==> src/rtl/mem_port_arbiter_pkg.sv <==
// Shared definitions for the unified-memory port arbiter: owner encoding, default widths, response tag.
package mem_port_arbiter_pkg;

  localparam int unsigned ADDR_W_DEF = 32;
  localparam int unsigned DATA_W_DEF = 32;

  localparam logic OWNER_IF = 1'b0;
  localparam logic OWNER_D  = 1'b1;

  // One in-flight read slot: whether a response is due and who gets it
  typedef struct packed {
    logic valid;
    logic owner;
  } resp_tag_t;

endpackage

==> src/rtl/mem_port_arbiter_if.sv <==
// Requester + memory-port bundle; master = pipeline/memory environment, slave = arbiter.
interface mem_port_arbiter_if import mem_port_arbiter_pkg::*; #(
  parameter int unsigned ADDR_W = ADDR_W_DEF,
  parameter int unsigned DATA_W = DATA_W_DEF
);
  localparam int unsigned BE_W = DATA_W / 8;

  logic              if_req;
  logic [ADDR_W-1:0] if_addr;
  logic              if_gnt;
  logic              if_rvalid;
  logic [DATA_W-1:0] if_rdata;

  logic              d_req;
  logic              d_we;
  logic [BE_W-1:0]   d_be;
  logic [ADDR_W-1:0] d_addr;
  logic [DATA_W-1:0] d_wdata;
  logic              d_gnt;
  logic              d_rvalid;
  logic [DATA_W-1:0] d_rdata;

  logic              mem_en;
  logic              mem_we;
  logic [BE_W-1:0]   mem_be;
  logic [ADDR_W-1:0] mem_addr;
  logic [DATA_W-1:0] mem_wdata;
  logic [DATA_W-1:0] mem_rdata;

  modport master (
    output if_req, if_addr, d_req, d_we, d_be, d_addr, d_wdata, mem_rdata,
    input  if_gnt, if_rvalid, if_rdata, d_gnt, d_rvalid, d_rdata,
           mem_en, mem_we, mem_be, mem_addr, mem_wdata
  );

  modport slave (
    input  if_req, if_addr, d_req, d_we, d_be, d_addr, d_wdata, mem_rdata,
    output if_gnt, if_rvalid, if_rdata, d_gnt, d_rvalid, d_rdata,
           mem_en, mem_we, mem_be, mem_addr, mem_wdata
  );

endinterface

==> src/rtl/mem_port_arbiter_resp_tag_pipe.sv <==
// Fixed-latency {valid, owner} shift register steering read responses back to their requester.
module arb_resp_tag_pipe import mem_port_arbiter_pkg::*; #(
  parameter int unsigned DEPTH = 1
) (
  input  logic      clk,
  input  logic      rst,
  input  resp_tag_t tag_in,
  output resp_tag_t tag_out
);

  resp_tag_t [DEPTH-1:0] stage_q;
  resp_tag_t [DEPTH-1:0] stage_d;

  always_comb begin
    stage_d    = stage_q;
    stage_d[0] = tag_in;
    for (int unsigned i = 1; i < DEPTH; i++) begin
      stage_d[i] = stage_q[i-1];
    end
  end

  always_ff @(posedge clk) begin
    if (rst) stage_q <= '0;
    else     stage_q <= stage_d;
  end

  assign tag_out = stage_q[DEPTH-1];

endmodule

==> src/rtl/mem_port_arbiter.sv <==
// Single-port memory arbiter between instruction fetch and load/store, D-priority with IF anti-starvation.
// Optional ARB_PERF_EN adds perf_conflicts / perf_if_stalls counters.
module mem_port_arbiter import mem_port_arbiter_pkg::*; #(
  parameter int unsigned ADDR_W      = ADDR_W_DEF,
  parameter int unsigned DATA_W      = DATA_W_DEF,
  parameter int unsigned MEM_LATENCY = 1,
  parameter int unsigned STARVE_MAX  = 4
) (
  input  logic              clk,
  input  logic              rst,
  mem_port_arbiter_if.slave bus
`ifdef ARB_PERF_EN
  ,
  output logic [31:0]       perf_conflicts,
  output logic [31:0]       perf_if_stalls
`endif
);

  localparam int unsigned BE_W  = DATA_W / 8;
  localparam int unsigned CNT_W = $clog2(STARVE_MAX + 1);

  logic             if_win;
  logic             d_win;
  logic [CNT_W-1:0] starve_q;
  logic [CNT_W-1:0] starve_d;
  resp_tag_t        tag_in;
  resp_tag_t        tag_out;

  // Winner select: D by default, IF once it has waited STARVE_MAX D grants
  always_comb begin
    if_win = 1'b0;
    d_win  = 1'b0;
    if (!rst) begin
      if (bus.if_req && (!bus.d_req || starve_q == CNT_W'(STARVE_MAX))) if_win = 1'b1;
      else if (bus.d_req)                                              d_win  = 1'b1;
    end
  end

  always_comb begin
    starve_d = starve_q;
    if (if_win || !bus.if_req)                            starve_d = '0;
    else if (d_win && starve_q != CNT_W'(STARVE_MAX))     starve_d = starve_q + CNT_W'(1);
  end

  always_ff @(posedge clk) begin
    if (rst) starve_q <= '0;
    else     starve_q <= starve_d;
  end

  assign bus.if_gnt = if_win;
  assign bus.d_gnt  = d_win;

  // Memory port mux; idle drives everything low
  always_comb begin
    bus.mem_en    = 1'b0;
    bus.mem_we    = 1'b0;
    bus.mem_be    = {BE_W{1'b0}};
    bus.mem_addr  = {ADDR_W{1'b0}};
    bus.mem_wdata = {DATA_W{1'b0}};
    if (if_win) begin
      bus.mem_en   = 1'b1;
      bus.mem_be   = {BE_W{1'b1}};
      bus.mem_addr = bus.if_addr;
    end else if (d_win) begin
      bus.mem_en    = 1'b1;
      bus.mem_we    = bus.d_we;
      bus.mem_be    = bus.d_be;
      bus.mem_addr  = bus.d_addr;
      bus.mem_wdata = bus.d_wdata;
    end
  end

  always_comb begin
    tag_in.valid = if_win | (d_win & ~bus.d_we);
    tag_in.owner = d_win ? OWNER_D : OWNER_IF;
  end

  arb_resp_tag_pipe #(.DEPTH(MEM_LATENCY)) u_tag_pipe (
    .clk     (clk),
    .rst     (rst),
    .tag_in  (tag_in),
    .tag_out (tag_out)
  );

  // Responses are masked while reset is asserted so stale tags never surface
  assign bus.if_rvalid = ~rst & tag_out.valid & (tag_out.owner == OWNER_IF);
  assign bus.d_rvalid  = ~rst & tag_out.valid & (tag_out.owner == OWNER_D);
  assign bus.if_rdata  = bus.mem_rdata;
  assign bus.d_rdata   = bus.mem_rdata;

`ifdef ARB_PERF_EN
  logic [31:0] conflicts_q, conflicts_d;
  logic [31:0] stalls_q, stalls_d;

  always_comb begin
    conflicts_d = conflicts_q;
    stalls_d    = stalls_q;
    if (bus.if_req && bus.d_req) conflicts_d = conflicts_q + 32'd1;
    if (bus.if_req && !if_win)   stalls_d    = stalls_q + 32'd1;
  end

  always_ff @(posedge clk) begin
    if (rst) begin
      conflicts_q <= '0;
      stalls_q    <= '0;
    end else begin
      conflicts_q <= conflicts_d;
      stalls_q    <= stalls_d;
    end
  end

  assign perf_conflicts = conflicts_q;
  assign perf_if_stalls = stalls_q;
`endif

endmodule
==> src/flat_wrapper.sv <==
// flat-port wrapper written by rule: the top's interface ports become plain ports
module mem_port_arbiter_flat import mem_port_arbiter_pkg::*;
#(
  parameter int unsigned ADDR_W      = ADDR_W_DEF,
  parameter int unsigned DATA_W      = DATA_W_DEF,
  parameter int unsigned MEM_LATENCY = 1,
  parameter int unsigned STARVE_MAX  = 4
)
  (clk, rst, bus_if_req, bus_if_addr, bus_d_req, bus_d_we, bus_d_be, bus_d_addr, bus_d_wdata, bus_mem_rdata, bus_if_gnt, bus_if_rvalid, bus_if_rdata, bus_d_gnt, bus_d_rvalid, bus_d_rdata, bus_mem_en, bus_mem_we, bus_mem_be, bus_mem_addr, bus_mem_wdata);
  mem_port_arbiter_if #(.ADDR_W(ADDR_W), .DATA_W(DATA_W)) bus_i ();
  input  logic clk;
  input  logic rst;
  input wire logic [$bits(bus_i.if_req)-1:0] bus_if_req;
  input wire logic [$bits(bus_i.if_addr)-1:0] bus_if_addr;
  input wire logic [$bits(bus_i.d_req)-1:0] bus_d_req;
  input wire logic [$bits(bus_i.d_we)-1:0] bus_d_we;
  input wire logic [$bits(bus_i.d_be)-1:0] bus_d_be;
  input wire logic [$bits(bus_i.d_addr)-1:0] bus_d_addr;
  input wire logic [$bits(bus_i.d_wdata)-1:0] bus_d_wdata;
  input wire logic [$bits(bus_i.mem_rdata)-1:0] bus_mem_rdata;
  output wire logic [$bits(bus_i.if_gnt)-1:0] bus_if_gnt;
  output wire logic [$bits(bus_i.if_rvalid)-1:0] bus_if_rvalid;
  output wire logic [$bits(bus_i.if_rdata)-1:0] bus_if_rdata;
  output wire logic [$bits(bus_i.d_gnt)-1:0] bus_d_gnt;
  output wire logic [$bits(bus_i.d_rvalid)-1:0] bus_d_rvalid;
  output wire logic [$bits(bus_i.d_rdata)-1:0] bus_d_rdata;
  output wire logic [$bits(bus_i.mem_en)-1:0] bus_mem_en;
  output wire logic [$bits(bus_i.mem_we)-1:0] bus_mem_we;
  output wire logic [$bits(bus_i.mem_be)-1:0] bus_mem_be;
  output wire logic [$bits(bus_i.mem_addr)-1:0] bus_mem_addr;
  output wire logic [$bits(bus_i.mem_wdata)-1:0] bus_mem_wdata;
  assign bus_i.if_req = bus_if_req;
  assign bus_i.if_addr = bus_if_addr;
  assign bus_i.d_req = bus_d_req;
  assign bus_i.d_we = bus_d_we;
  assign bus_i.d_be = bus_d_be;
  assign bus_i.d_addr = bus_d_addr;
  assign bus_i.d_wdata = bus_d_wdata;
  assign bus_i.mem_rdata = bus_mem_rdata;
  assign bus_if_gnt = bus_i.if_gnt;
  assign bus_if_rvalid = bus_i.if_rvalid;
  assign bus_if_rdata = bus_i.if_rdata;
  assign bus_d_gnt = bus_i.d_gnt;
  assign bus_d_rvalid = bus_i.d_rvalid;
  assign bus_d_rdata = bus_i.d_rdata;
  assign bus_mem_en = bus_i.mem_en;
  assign bus_mem_we = bus_i.mem_we;
  assign bus_mem_be = bus_i.mem_be;
  assign bus_mem_addr = bus_i.mem_addr;
  assign bus_mem_wdata = bus_i.mem_wdata;
  mem_port_arbiter #(.ADDR_W(ADDR_W), .DATA_W(DATA_W), .MEM_LATENCY(MEM_LATENCY), .STARVE_MAX(STARVE_MAX)) u_core (.clk(clk), .rst(rst), .bus(bus_i));
endmodule
==> config.mk <==
export PLATFORM = asap7
export DESIGN_NAME = mem_port_arbiter_flat
export DESIGN_NICKNAME = d
export VERILOG_FILES = /design/src/rtl/mem_port_arbiter_pkg.sv /design/src/rtl/mem_port_arbiter_if.sv /design/src/rtl/mem_port_arbiter_resp_tag_pipe.sv /design/src/rtl/mem_port_arbiter.sv /design/src/flat_wrapper.sv
export SDC_FILE = /design/constraint.sdc
export NUM_CORES = 1
export LEC_CHECK = 0
export BUFFER_PORTS_ARGS = -buffer_cell BUFx2_ASAP7_75t_R
export CORE_MARGIN = 1.5
export CORE_UTILIZATION = 31
export CORNER = TC
export DETAILED_ROUTE_END_ITERATION = 6
export GPL_ROUTABILITY_DRIVEN = 0
export GPL_TIMING_DRIVEN = 0
export PLACE_DENSITY = 0.88
export SYNTH_ARGS = -nofsm -noshare
export SYNTH_HDL_FRONTEND = slang
export SYNTH_SLANG_ARGS = --single-unit
export TNS_END_PERCENT = 20
==> constraint.sdc <==
# times in ps, capacitances in fF
create_clock -name clk -period 470 [get_ports clk]
set_input_delay 47 -clock clk [delete_from_list [all_inputs] [get_ports clk]]
set_output_delay 47 -clock clk [all_outputs]
set_load 5 [all_outputs]
==> flow_summary.html, run 1 <==
<table>
<tr><th>Metric</th><th>Value</th></tr>
<tr><th colspan="2">Worst setup path</th></tr>
<tr><td>Buf/Inv on CP</td><td>4</td></tr>
<tr><td>Source of the worst register-to-register timing path</td><td>u_core.starve_q[2]$_SDFFE_PP0P_</td></tr>
<tr><td>Worst Setup Path Type</td><td>flip-flop to primary output</td></tr>
<tr><td>Crit-path max FO</td><td>10</td></tr>
<tr><td>Cell family with most CP delay</td><td>buffers and inverters</td></tr>
<tr><td>Worst setup SP type</td><td>flip-flop</td></tr>
<tr><td>Largest stage delay, worst path</td><td>between 60 and 70 ps</td></tr>
<tr><td>Most frequent cell on the critical path</td><td>BUFx2</td></tr>
<tr><td>Req. time, crit path</td><td>423 ps</td></tr>
<tr><td>Sort of element at the end of the critical path</td><td>primary output</td></tr>
<tr><td>Endpoint arrival time on the critical path</td><td>282 ps</td></tr>
<tr><td>Cell chain of the critical path</td><td>INVx1 -&gt; AO31x2 -&gt; BUFx2 -&gt; BUFx2 -&gt; AO33x2 -&gt; BUFx2</td></tr>
<tr><td>Worst path slowest cell</td><td>DFFHQNx1</td></tr>
<tr><td>Launching instance or port of the critical path</td><td>u_core.starve_q[2]$_SDFFE_PP0P_</td></tr>
<tr><th colspan="2">STA</th></tr>
<tr><td>Total count of max-transition violations in the final report</td><td>0</td></tr>
<tr><td>Worst relative slew slack</td><td>0.853</td></tr>
<tr><td>Clock period minus final worst setup slack</td><td>329 ps</td></tr>
<tr><td>Final setup violation count</td><td>0</td></tr>
<tr><td>Setup repair after global routing missed its margin</td><td>false</td></tr>
<tr><td>Timing-limited maximum frequency</td><td>between 3000 and 4000 MHz</td></tr>
<tr><td>Tightest Pin Transition</td><td>47.0 ps</td></tr>
<tr><td>Worst setup margin</td><td>141 ps</td></tr>
<tr><td>Final sum of negative setup slack</td><td>0 ps</td></tr>
<tr><td>Hold Worst Slack</td><td>29.8 ps</td></tr>
<tr><td>Final worst-path cycle share</td><td>0.700</td></tr>
<tr><td>Number of hold violations in the final report</td><td>0</td></tr>
<tr><td>Worst clock skew</td><td>1.67 ps</td></tr>
<tr><th colspan="2">Synthesis</th></tr>
<tr><td>Area of the mapped netlist</td><td>approximately 19 um2</td></tr>
<tr><td>Fraction of the mapped netlist area in adder cells</td><td>0</td></tr>
<tr><td>Number of flip-flops and latches in the synthesized netlist</td><td>5</td></tr>
<tr><td>Cell count after synthesis</td><td>189</td></tr>
<tr><td>Post-synthesis sequential area ratio</td><td>0.0773</td></tr>
<tr><td>Yosys warns</td><td>1</td></tr>
<tr><td>Area fraction in and, or, nand and nor cells after synthesis</td><td>0.214</td></tr>
<tr><td>XOR/XNOR share of the synthesized area</td><td>0.0170</td></tr>
<tr><td>Synthesized area per cell</td><td>about 0.1 um2</td></tr>
<tr><td>Area fraction in compound gates after synthesis</td><td>0.308</td></tr>
<tr><td>Net count after synthesis</td><td>326</td></tr>
<tr><td>Number of library cell types mapped by synthesis</td><td>17</td></tr>
<tr><td>Main combinational cell family by area after synthesis</td><td>buffers and inverters</td></tr>
<tr><th colspan="2">Drt</th></tr>
<tr><td>Vias</td><td>between 3000 and 4000</td></tr>
<tr><td>Total length of routed wires</td><td>1.14 mm</td></tr>
<tr><td>M4 routed WL</td><td>236 um</td></tr>
<tr><td>Amount of wire on M3 after detailed routing</td><td>432 um</td></tr>
<tr><td>Average wire per standard cell</td><td>~2.3 um</td></tr>
<tr><td>First-iteration detailed-routing DRC count</td><td>89</td></tr>
<tr><td>M2 Routed Length</td><td>308 um</td></tr>
<tr><td>Antenna Nets Post-Route</td><td>0</td></tr>
<tr><td>Residual DRC count</td><td>0</td></tr>
<tr><td>Number of optimization iterations in the first detailed-route pass</td><td>4</td></tr>
<tr><td>Average vias per placed instance</td><td>6.32</td></tr>
<tr><th colspan="2">Power and ir drop</th></tr>
<tr><td>Reported leakage power</td><td>37.5 nW</td></tr>
<tr><td>Tot Pwr</td><td>0.124 mW</td></tr>
<tr><td>Power per Cell Area</td><td>approximately 3200 mW/mm2</td></tr>
<tr><td>Peak supply drop</td><td>0.000792 V</td></tr>
<tr><th colspan="2">Clock network</th></tr>
<tr><td>Master cell of the clock root buffer</td><td>BUFx2</td></tr>
<tr><td>Clk buf depth</td><td>2</td></tr>
<tr><td>CTS Buf Count</td><td>3</td></tr>
<tr><td>CTS clock-pin slew for the worst setup and hold paths</td><td>12 ps</td></tr>
<tr><td>Total of hold buffers inserted after clock tree synthesis</td><td>0</td></tr>
<tr><td>Skew-Pair Late Insertion Delay</td><td>~35 ps</td></tr>
<tr><td>Buffers inserted during post-CTS setup optimization</td><td>0</td></tr>
<tr><td>Clock sink count</td><td>5</td></tr>
<tr><td>TritonCTS clock tree</td><td>built</td></tr>
<tr><td>Resized cells post-CTS</td><td>0</td></tr>
<tr><td>H-tree levels</td><td>1</td></tr>
<tr><th colspan="2">Cells and area</th></tr>
<tr><td>Layout overhead on the synthesized area</td><td>103%</td></tr>
<tr><td>Area used by sequential logic in the layout</td><td>1.46 um2</td></tr>
<tr><td>Share of final-layout standard cells stronger than drive strength 1</td><td>0.869</td></tr>
<tr><td>Number of antenna repair diodes</td><td>0</td></tr>
<tr><td>Multi-input combinational cell area</td><td>just over 10 um2</td></tr>
<tr><td>Layout Nets</td><td>572</td></tr>
<tr><td>Share of the core filled with cells</td><td>0.652</td></tr>
<tr><td>Post-route cell area</td><td>roughly 38 um2</td></tr>
<tr><td>Fillers</td><td>337</td></tr>
<tr><td>Final standard cell count with taps included and fillers excluded</td><td>between 400 and 500</td></tr>
<tr><th colspan="2">Worst hold path</th></tr>
<tr><td>Tightest Hold Check Type</td><td>input port to flip-flop</td></tr>
<tr><td>Min-delay src</td><td>bus_if_req</td></tr>
<tr><th colspan="2">Placed design</th></tr>
<tr><td>Dpl ws</td><td>about 180 ps</td></tr>
<tr><td>Area after DPL</td><td>38.1 um2</td></tr>
<tr><td>Half-perimeter wire length of the detailed placement result</td><td>1.03 mm</td></tr>
<tr><td>Port Buffer Count</td><td>approximately 240</td></tr>
<tr><td>Dpl cells</td><td>486</td></tr>
<tr><th colspan="2">Floorplan</th></tr>
<tr><td>I/O pin count</td><td>275</td></tr>
<tr><td>Number of placement rows</td><td>28</td></tr>
<tr><td>Chip width</td><td>10.8 um</td></tr>
<tr><td>Total Die Area</td><td>117 um2</td></tr>
<tr><td>Die H</td><td>10.8 um</td></tr>
<tr><td>Initial core utilization</td><td>0.321</td></tr>
<tr><td>Core ar.</td><td>58.8 um2</td></tr>
<tr><th colspan="2">GRT</th></tr>
<tr><td>GRT Util Overall</td><td>0.107</td></tr>
<tr><td>Global-route wire length before repair</td><td>1.56 mm</td></tr>
<tr><td>Number of global-route vias before repair</td><td>about 3000</td></tr>
<tr><td>Remaining global-route overflow</td><td>0</td></tr>
<tr><td>Largest net degree at the start of global routing</td><td>11</td></tr>
<tr><th colspan="2">Outcome</th></tr>
<tr><td>Status</td><td>finished clean</td></tr>
<tr><th colspan="2">Job</th></tr>
<tr><td>Maxcap violations</td><td>0</td></tr>
</table>
-- cell usage in the layout, fill, tap and decap left out --
| cell | n |
|---|---|
| AND2x2 | 5 |
| AND3x1 | 37 |
| AO31x2 | 1 |
| AO32x1 | 5 |
| AO33x2 | 32 |
| BUFx2 | 326 |
| BUFx6f | 7 |
| DFFHQNx1 | 5 |
| INVx1 | 7 |
| NAND2x1 | 1 |
| NOR2x1 | 1 |
| OA211x2 | 1 |
| OA21x2 | 2 |
| OR3x1 | 1 |
| OR3x2 | 1 |
| XNOR2x2 | 1 |
| XOR2x2 | 1 |
-- logic make-up (layout without fill, tap and decap cells) --
group / count (synthesis) / in the layout
AO/OA/AOI/OAI: 41 / 41
flip-flops: 5 / 5
AND/OR/NAND/NOR: 46 / 46
buffers and inverters: 95 / 340
XOR/XNOR: 2 / 2
-- power breakdown --
part / internal, mW / leakage (nW) / total [mW] / switching (mW)
registers: 0.0131 / 1.12 / 0.0134 / 0.000266
clock network: 0.00851 / 0.273 / 0.0135 / 0.00499
logic: 0.0443 / 36.1 / 0.0969 / 0.0526
total: 0.0659 / 37.5 / 0.124 / 0.0578
-- Yosys cell counts (all sizes together) --
library cell | n | area share
INV | 7 | 0.016
NAND2 | 1 | 0.0046
OR3 | 2 | 0.010
AO33 | 32 | 0.25
BUF | 88 | 0.37
XNOR2 | 1 | 0.0085
DFFHQN | 5 | 0.077
XOR2 | 1 | 0.0085
OA211 | 1 | 0.0062
AO31 | 1 | 0.012
OA21 | 2 | 0.011
AO32 | 5 | 0.031
NOR2 | 1 | 0.0046
AND2 | 5 | 0.023
AND3 | 37 | 0.17
-- layer usage --
metal / vias up / global-route usage / part of all wire
M1: 1149 / - / -
M2: 1396 / 0.201 / 0.27
M3: 391 / 0.192 / 0.38
M4: 161 / 0.0680 / 0.21
M5: 0 / 0.0693 / 0.14
M6: 0 / 0 / 0
M7: - / 0 / 0
-- layout make-up --
| type | instances | area share |
|---|---|---|
| buffer | 88 | 0.181 |
| clock buffer | 4 | 0.00760 |
| inverter | 7 | 0.00798 |
| multi-input combinational | 89 | 0.265 |
| sequential | 5 | 0.0380 |
| tap | 56 | 0.0426 |
| timing repair buffer | 241 | 0.458 |
-- state kept, by name, indices dropped and copies added, names as in the netlist --
signal / cells
u_core.starve_q: 3
u_core.u_tag_pipe.tag_out: 2
-- worst paths after layout --
path / end / cells past startpoint / slack, ps
min reg2reg: u_core.starve_q[0]$_SDFFE_PP0P_ / 2 / 90
max reg2reg: u_core.u_tag_pipe.tag_out[1]$_SDFF_PP0_ / 5 / 253
min: u_core.starve_q[0]$_SDFFE_PP0P_ / 2 / 30
max: bus_mem_addr[28] / 6 / 141
(Power assumes the default switching activity.)
==> run 2, diff against run 1 <==
--- a/config.mk
+++ b/config.mk
@@ -5,14 +5,15 @@
 export SDC_FILE = /design/constraint.sdc
 export NUM_CORES = 1
 export LEC_CHECK = 0
+export ABC_AREA = 1
 export BUFFER_PORTS_ARGS = -buffer_cell BUFx2_ASAP7_75t_R
 export CORE_MARGIN = 1.5
-export CORE_UTILIZATION = 31
+export CORE_UTILIZATION = 35
 export CORNER = TC
 export DETAILED_ROUTE_END_ITERATION = 6
 export GPL_ROUTABILITY_DRIVEN = 0
 export GPL_TIMING_DRIVEN = 0
-export PLACE_DENSITY = 0.88
+export PLACE_DENSITY = 0.84
 export SYNTH_ARGS = -nofsm -noshare
 export SYNTH_HDL_FRONTEND = slang
 export SYNTH_SLANG_ARGS = --single-unit
==> constraint.sdc (replaced) <==
# times in ps, capacitances in fF
create_clock -name clk -period 315 [get_ports clk]
set_input_delay 31.5 -clock clk [delete_from_list [all_inputs] [get_ports clk]]
set_output_delay 31.5 -clock clk [all_outputs]
set_load 5 [all_outputs]
==> run 2 against run 1 <==
Area after synthesis increased by 41%; critical endpoint is now bus_mem_addr[25]; first-iteration DRC count decreased by 82%; clock-buffer cell count unchanged; clock power increased by 51%; die area increased by 18%; sequential share of layout area decreased by 0.69 points; setup slack got worse by 130 ps.
==> flow_summary.html, run 2 <==
<table>
<tr><th>Metric</th><th>Value</th></tr>
<tr><th colspan="2">Outcome</th></tr>
<tr><td>Status</td><td>finished clean</td></tr>
<tr><th colspan="2">Synthesis</th></tr>
<tr><td>Area of the mapped netlist</td><td>26.6 um2</td></tr>
<tr><td>Biggest area contributors in the synthesized netlist</td><td>NAND2x1 (22%), NAND3x1 (20%), BUFx2 (18%)</td></tr>
<tr><td>Most numerous cell types in the synthesized netlist</td><td>NAND2x1 (68), BUFx2 (66), NAND3x1 (33)</td></tr>
<tr><td>Proportion of netlist area held by the largest area contributor</td><td>0.224</td></tr>
<tr><td>Cell count after synthesis</td><td>approximately 260</td></tr>
<tr><td>Number of flip-flops and latches in the synthesized netlist</td><td>5</td></tr>
<tr><td>FFs w/ async S/R, synth</td><td>0</td></tr>
<tr><td>Leading register cell type out of synthesis</td><td>DFFHQNx1</td></tr>
<tr><td>Yosys warns</td><td>1</td></tr>
<tr><td>Dominant cell by count in the synthesized netlist</td><td>NAND2x1</td></tr>
<tr><td>Synthesized area per cell</td><td>0.104 um2</td></tr>
<tr><td>Post-synth top area cell</td><td>NAND2x1</td></tr>
<tr><td>Net count after synthesis</td><td>392</td></tr>
<tr><td>Number of library cell types mapped by synthesis</td><td>19</td></tr>
<tr><td>Post-synthesis sequential area ratio</td><td>0.0548</td></tr>
<tr><th colspan="2">Cells and area</th></tr>
<tr><td>Most frequent cells in the layout</td><td>BUFx2 (311), NAND2x1 (68), NAND3x1 (33)</td></tr>
<tr><td>Final standard cell count with taps included and fillers excluded</td><td>569</td></tr>
<tr><td>Number of antenna repair diodes</td><td>0</td></tr>
<tr><td>Layout overhead on the synthesized area</td><td>76.3%</td></tr>
<tr><td>Max FFs per register</td><td>3</td></tr>
<tr><td>Share of final-layout standard cells stronger than drive strength 1</td><td>0.726</td></tr>
<tr><td>Multi-input combinational cell area</td><td>approximately 18 um2</td></tr>
<tr><td>Fillers</td><td>411</td></tr>
<tr><td>Register ranked first by flip-flop count</td><td>u_core.starve_q</td></tr>
<tr><td>Area used by sequential logic in the layout</td><td>1.46 um2</td></tr>
<tr><td>Most common cell after layout, fill and taps aside</td><td>BUFx2</td></tr>
<tr><td>Layout Nets</td><td>645</td></tr>
<tr><th colspan="2">Power and ir drop</th></tr>
<tr><td>Power per Cell Area</td><td>approximately 4400 mW/mm2</td></tr>
<tr><td>Relative contribution of the clock network to total power</td><td>0.100</td></tr>
<tr><td>Tot Pwr</td><td>0.204 mW</td></tr>
<tr><td>Combinational share of power</td><td>0.803</td></tr>
<tr><td>Peak supply drop</td><td>about 0.0011 V</td></tr>
<tr><td>Power spent charging and discharging nets</td><td>0.102 mW</td></tr>
<tr><td>Cell internal power dissipation</td><td>0.103 mW</td></tr>
<tr><td>Reported leakage power</td><td>44.6 nW</td></tr>
<tr><td>Net switching fraction of the power</td><td>0.498</td></tr>
<tr><td>Sequential Power Share</td><td>0.097</td></tr>
<tr><th colspan="2">Clock network</th></tr>
<tr><td>Clock sink count</td><td>5</td></tr>
<tr><td>CTS Buf Count</td><td>3</td></tr>
<tr><td>TritonCTS clock tree</td><td>built</td></tr>
<tr><td>CTS clock-pin slew for the worst setup and hold paths</td><td>12 ps</td></tr>
<tr><td>Total of hold buffers inserted after clock tree synthesis</td><td>0</td></tr>
<tr><td>Clk buf depth</td><td>2</td></tr>
<tr><td>H-tree levels</td><td>1</td></tr>
<tr><td>Skew-Pair Late Insertion Delay</td><td>around 36 ps</td></tr>
<tr><td>Master cell of the clock root buffer</td><td>BUFx2</td></tr>
<tr><td>Resized cells post-CTS</td><td>0</td></tr>
<tr><th colspan="2">GRT</th></tr>
<tr><td>Global-route wire length before repair</td><td>1.62 mm</td></tr>
<tr><td>GRT Util Overall</td><td>0.0932</td></tr>
<tr><td>Largest net degree at the start of global routing</td><td>11</td></tr>
<tr><td>Number of global-route vias before repair</td><td>3072</td></tr>
<tr><td>Remaining global-route overflow</td><td>0</td></tr>
<tr><th colspan="2">Drt</th></tr>
<tr><td>Number of optimization iterations in the first detailed-route pass</td><td>2</td></tr>
<tr><td>Average wire per standard cell</td><td>approximately 2.0 um</td></tr>
<tr><td>Average vias per placed instance</td><td>5.31</td></tr>
<tr><td>First-iteration detailed-routing DRC count</td><td>16</td></tr>
<tr><td>Residual DRC count</td><td>0</td></tr>
<tr><td>Total length of routed wires</td><td>between 1 and 1.5 mm</td></tr>
<tr><td>Vias</td><td>3023</td></tr>
<tr><td>Antenna Nets Post-Route</td><td>0</td></tr>
<tr><th colspan="2">Worst setup path</th></tr>
<tr><td>Worst Setup Path Type</td><td>flip-flop to primary output</td></tr>
<tr><td>Crit-path max FO</td><td>10</td></tr>
<tr><td>Sort of element at the end of the critical path</td><td>primary output</td></tr>
<tr><td>Endpoint arrival time on the critical path</td><td>269 ps</td></tr>
<tr><td>Worst setup SP type</td><td>flip-flop</td></tr>
<tr><td>Req. time, crit path</td><td>approximately 280 ps</td></tr>
<tr><td>Register-to-Register Setup Slack</td><td>117 ps</td></tr>
<tr><th colspan="2">STA</th></tr>
<tr><td>Clock period minus final worst setup slack</td><td>301 ps</td></tr>
<tr><td>Timing-limited maximum frequency</td><td>3330 MHz</td></tr>
<tr><td>Tightest Pin Transition</td><td>72.3 ps</td></tr>
<tr><td>Setup repair after global routing missed its margin</td><td>false</td></tr>
<tr><td>Number of hold violations in the final report</td><td>0</td></tr>
<tr><td>Worst relative slew slack</td><td>0.774</td></tr>
<tr><td>Total count of max-transition violations in the final report</td><td>0</td></tr>
<tr><td>Final worst-path cycle share</td><td>0.954</td></tr>
<tr><td>Worst clock skew</td><td>1.55 ps</td></tr>
<tr><td>Worst setup margin</td><td>14.5 ps</td></tr>
<tr><td>Final setup violation count</td><td>0</td></tr>
<tr><td>Final sum of negative setup slack</td><td>0 ps</td></tr>
<tr><td>Hold Worst Slack</td><td>7.57 ps</td></tr>
<tr><th colspan="2">Floorplan</th></tr>
<tr><td>Initial core utilization</td><td>0.365</td></tr>
<tr><td>Core ar.</td><td>72.8 um2</td></tr>
<tr><td>I/O pin count</td><td>275</td></tr>
<tr><td>Number of placement rows</td><td>31</td></tr>
<tr><td>Chip width</td><td>between 10 and 15 um</td></tr>
<tr><td>Die H</td><td>around 12 um</td></tr>
<tr><td>Total Die Area</td><td>roughly 140 um2</td></tr>
<tr><th colspan="2">Job</th></tr>
<tr><td>Maxcap violations</td><td>0</td></tr>
<tr><th colspan="2">Placed design</th></tr>
<tr><td>Port Buffer Count</td><td>241</td></tr>
<tr><td>Half-perimeter wire length of the detailed placement result</td><td>1.07 mm</td></tr>
<tr><td>Dpl ws</td><td>33.1 ps</td></tr>
<tr><td>Dpl cells</td><td>558</td></tr>
<tr><th colspan="2">Worst hold path</th></tr>
<tr><td>Tightest Hold Check Type</td><td>input port to flip-flop</td></tr>
</table>
-- run 2: critical path, stage by stage, from the launching register on --
cell	delay (ps)
DFFHQNx1	55
NAND2x1	24
NOR2x1	20
AOI21x1	27
BUFx2	44
NAND2x1	18
NAND2x1	14
BUFx2	29
-- run 2: path summary, 6_finish.rpt --
check,from,depth (start not counted),end
setup / recovery,u_core.starve_q[0]$_SDFFE_PP0P_,7,bus_mem_addr[25]
hold / removal,bus_d_we,2,u_core.u_tag_pipe.tag_out[1]$_SDFF_PP0_
setup reg to reg,u_core.starve_q[0]$_SDFFE_PP0P_,6,u_core.u_tag_pipe.tag_out[1]$_SDFF_PP0_
hold reg to reg,u_core.starve_q[1]$_SDFFE_PP0P_,3,u_core.u_tag_pipe.tag_out[0]$_SDFF_PP0_
-- run 2: kinds of logic after synthesis --
logic type	Yosys count	synth area share
AOI/OAI and AO/OA	11	0.0471
xor gates and xnor gates	1	0.00603
buffers and inverters	96	0.266
DFF	5	0.0548
and+or+nand+nor	142	0.626
-- run 2: cell type report --
class                      count  share of cell area
timing repair buffer         248               0.388
multi-input combinational    154               0.385
buffer                        79               0.134
tap                           62              0.0386
sequential                     5              0.0311
inverter                      17              0.0165
clock buffer                   4             0.00622
-- run 2: repair_timing --
action | CTS | global route
setup endpoints to repair | 30 | 3
pin swaps | 0 | 1
setup buffers | 2 | 5
-- run 2: stage by stage --
step | utilization | cell area [um2]
2_1_floorplan | - | 26.6
3_3_place_gp | 0.632 | 46.0
5_1_grt | 0.644 | 46.9
4_1_cts | 0.638 | 46.4
3_5_place_dp | 0.632 | 46.0
6_report | 0.644 | 46.9
-- run 2: metal layers --
layer  vias to the layer above  global-route usage  routed length, um
M1                        1219                   -                  -
M2                        1368               0.151                322
M5                           2              0.0522                126
M4                         119              0.0821                232
M6                           0                   0                  0
M7                           -                   0                  0
M3                         315               0.176                450
-- run 2: power groups by stage --
| stage | combinational, mW | clock, mW | sequential [mW] |
|---|---|---|---|
| finish | 0.164 | 0.0204 | 0.0198 |
| global route | 0.170 | 0.0221 | 0.0198 |
| CTS | 0.164 | 0.0205 | 0.0198 |
| detailed placement | 0.163 | 0 | 0.0204 |
| global placement | 0.162 | 0 | 0.0204 |
| floorplan | 0.102 | 0 | 0.0203 |
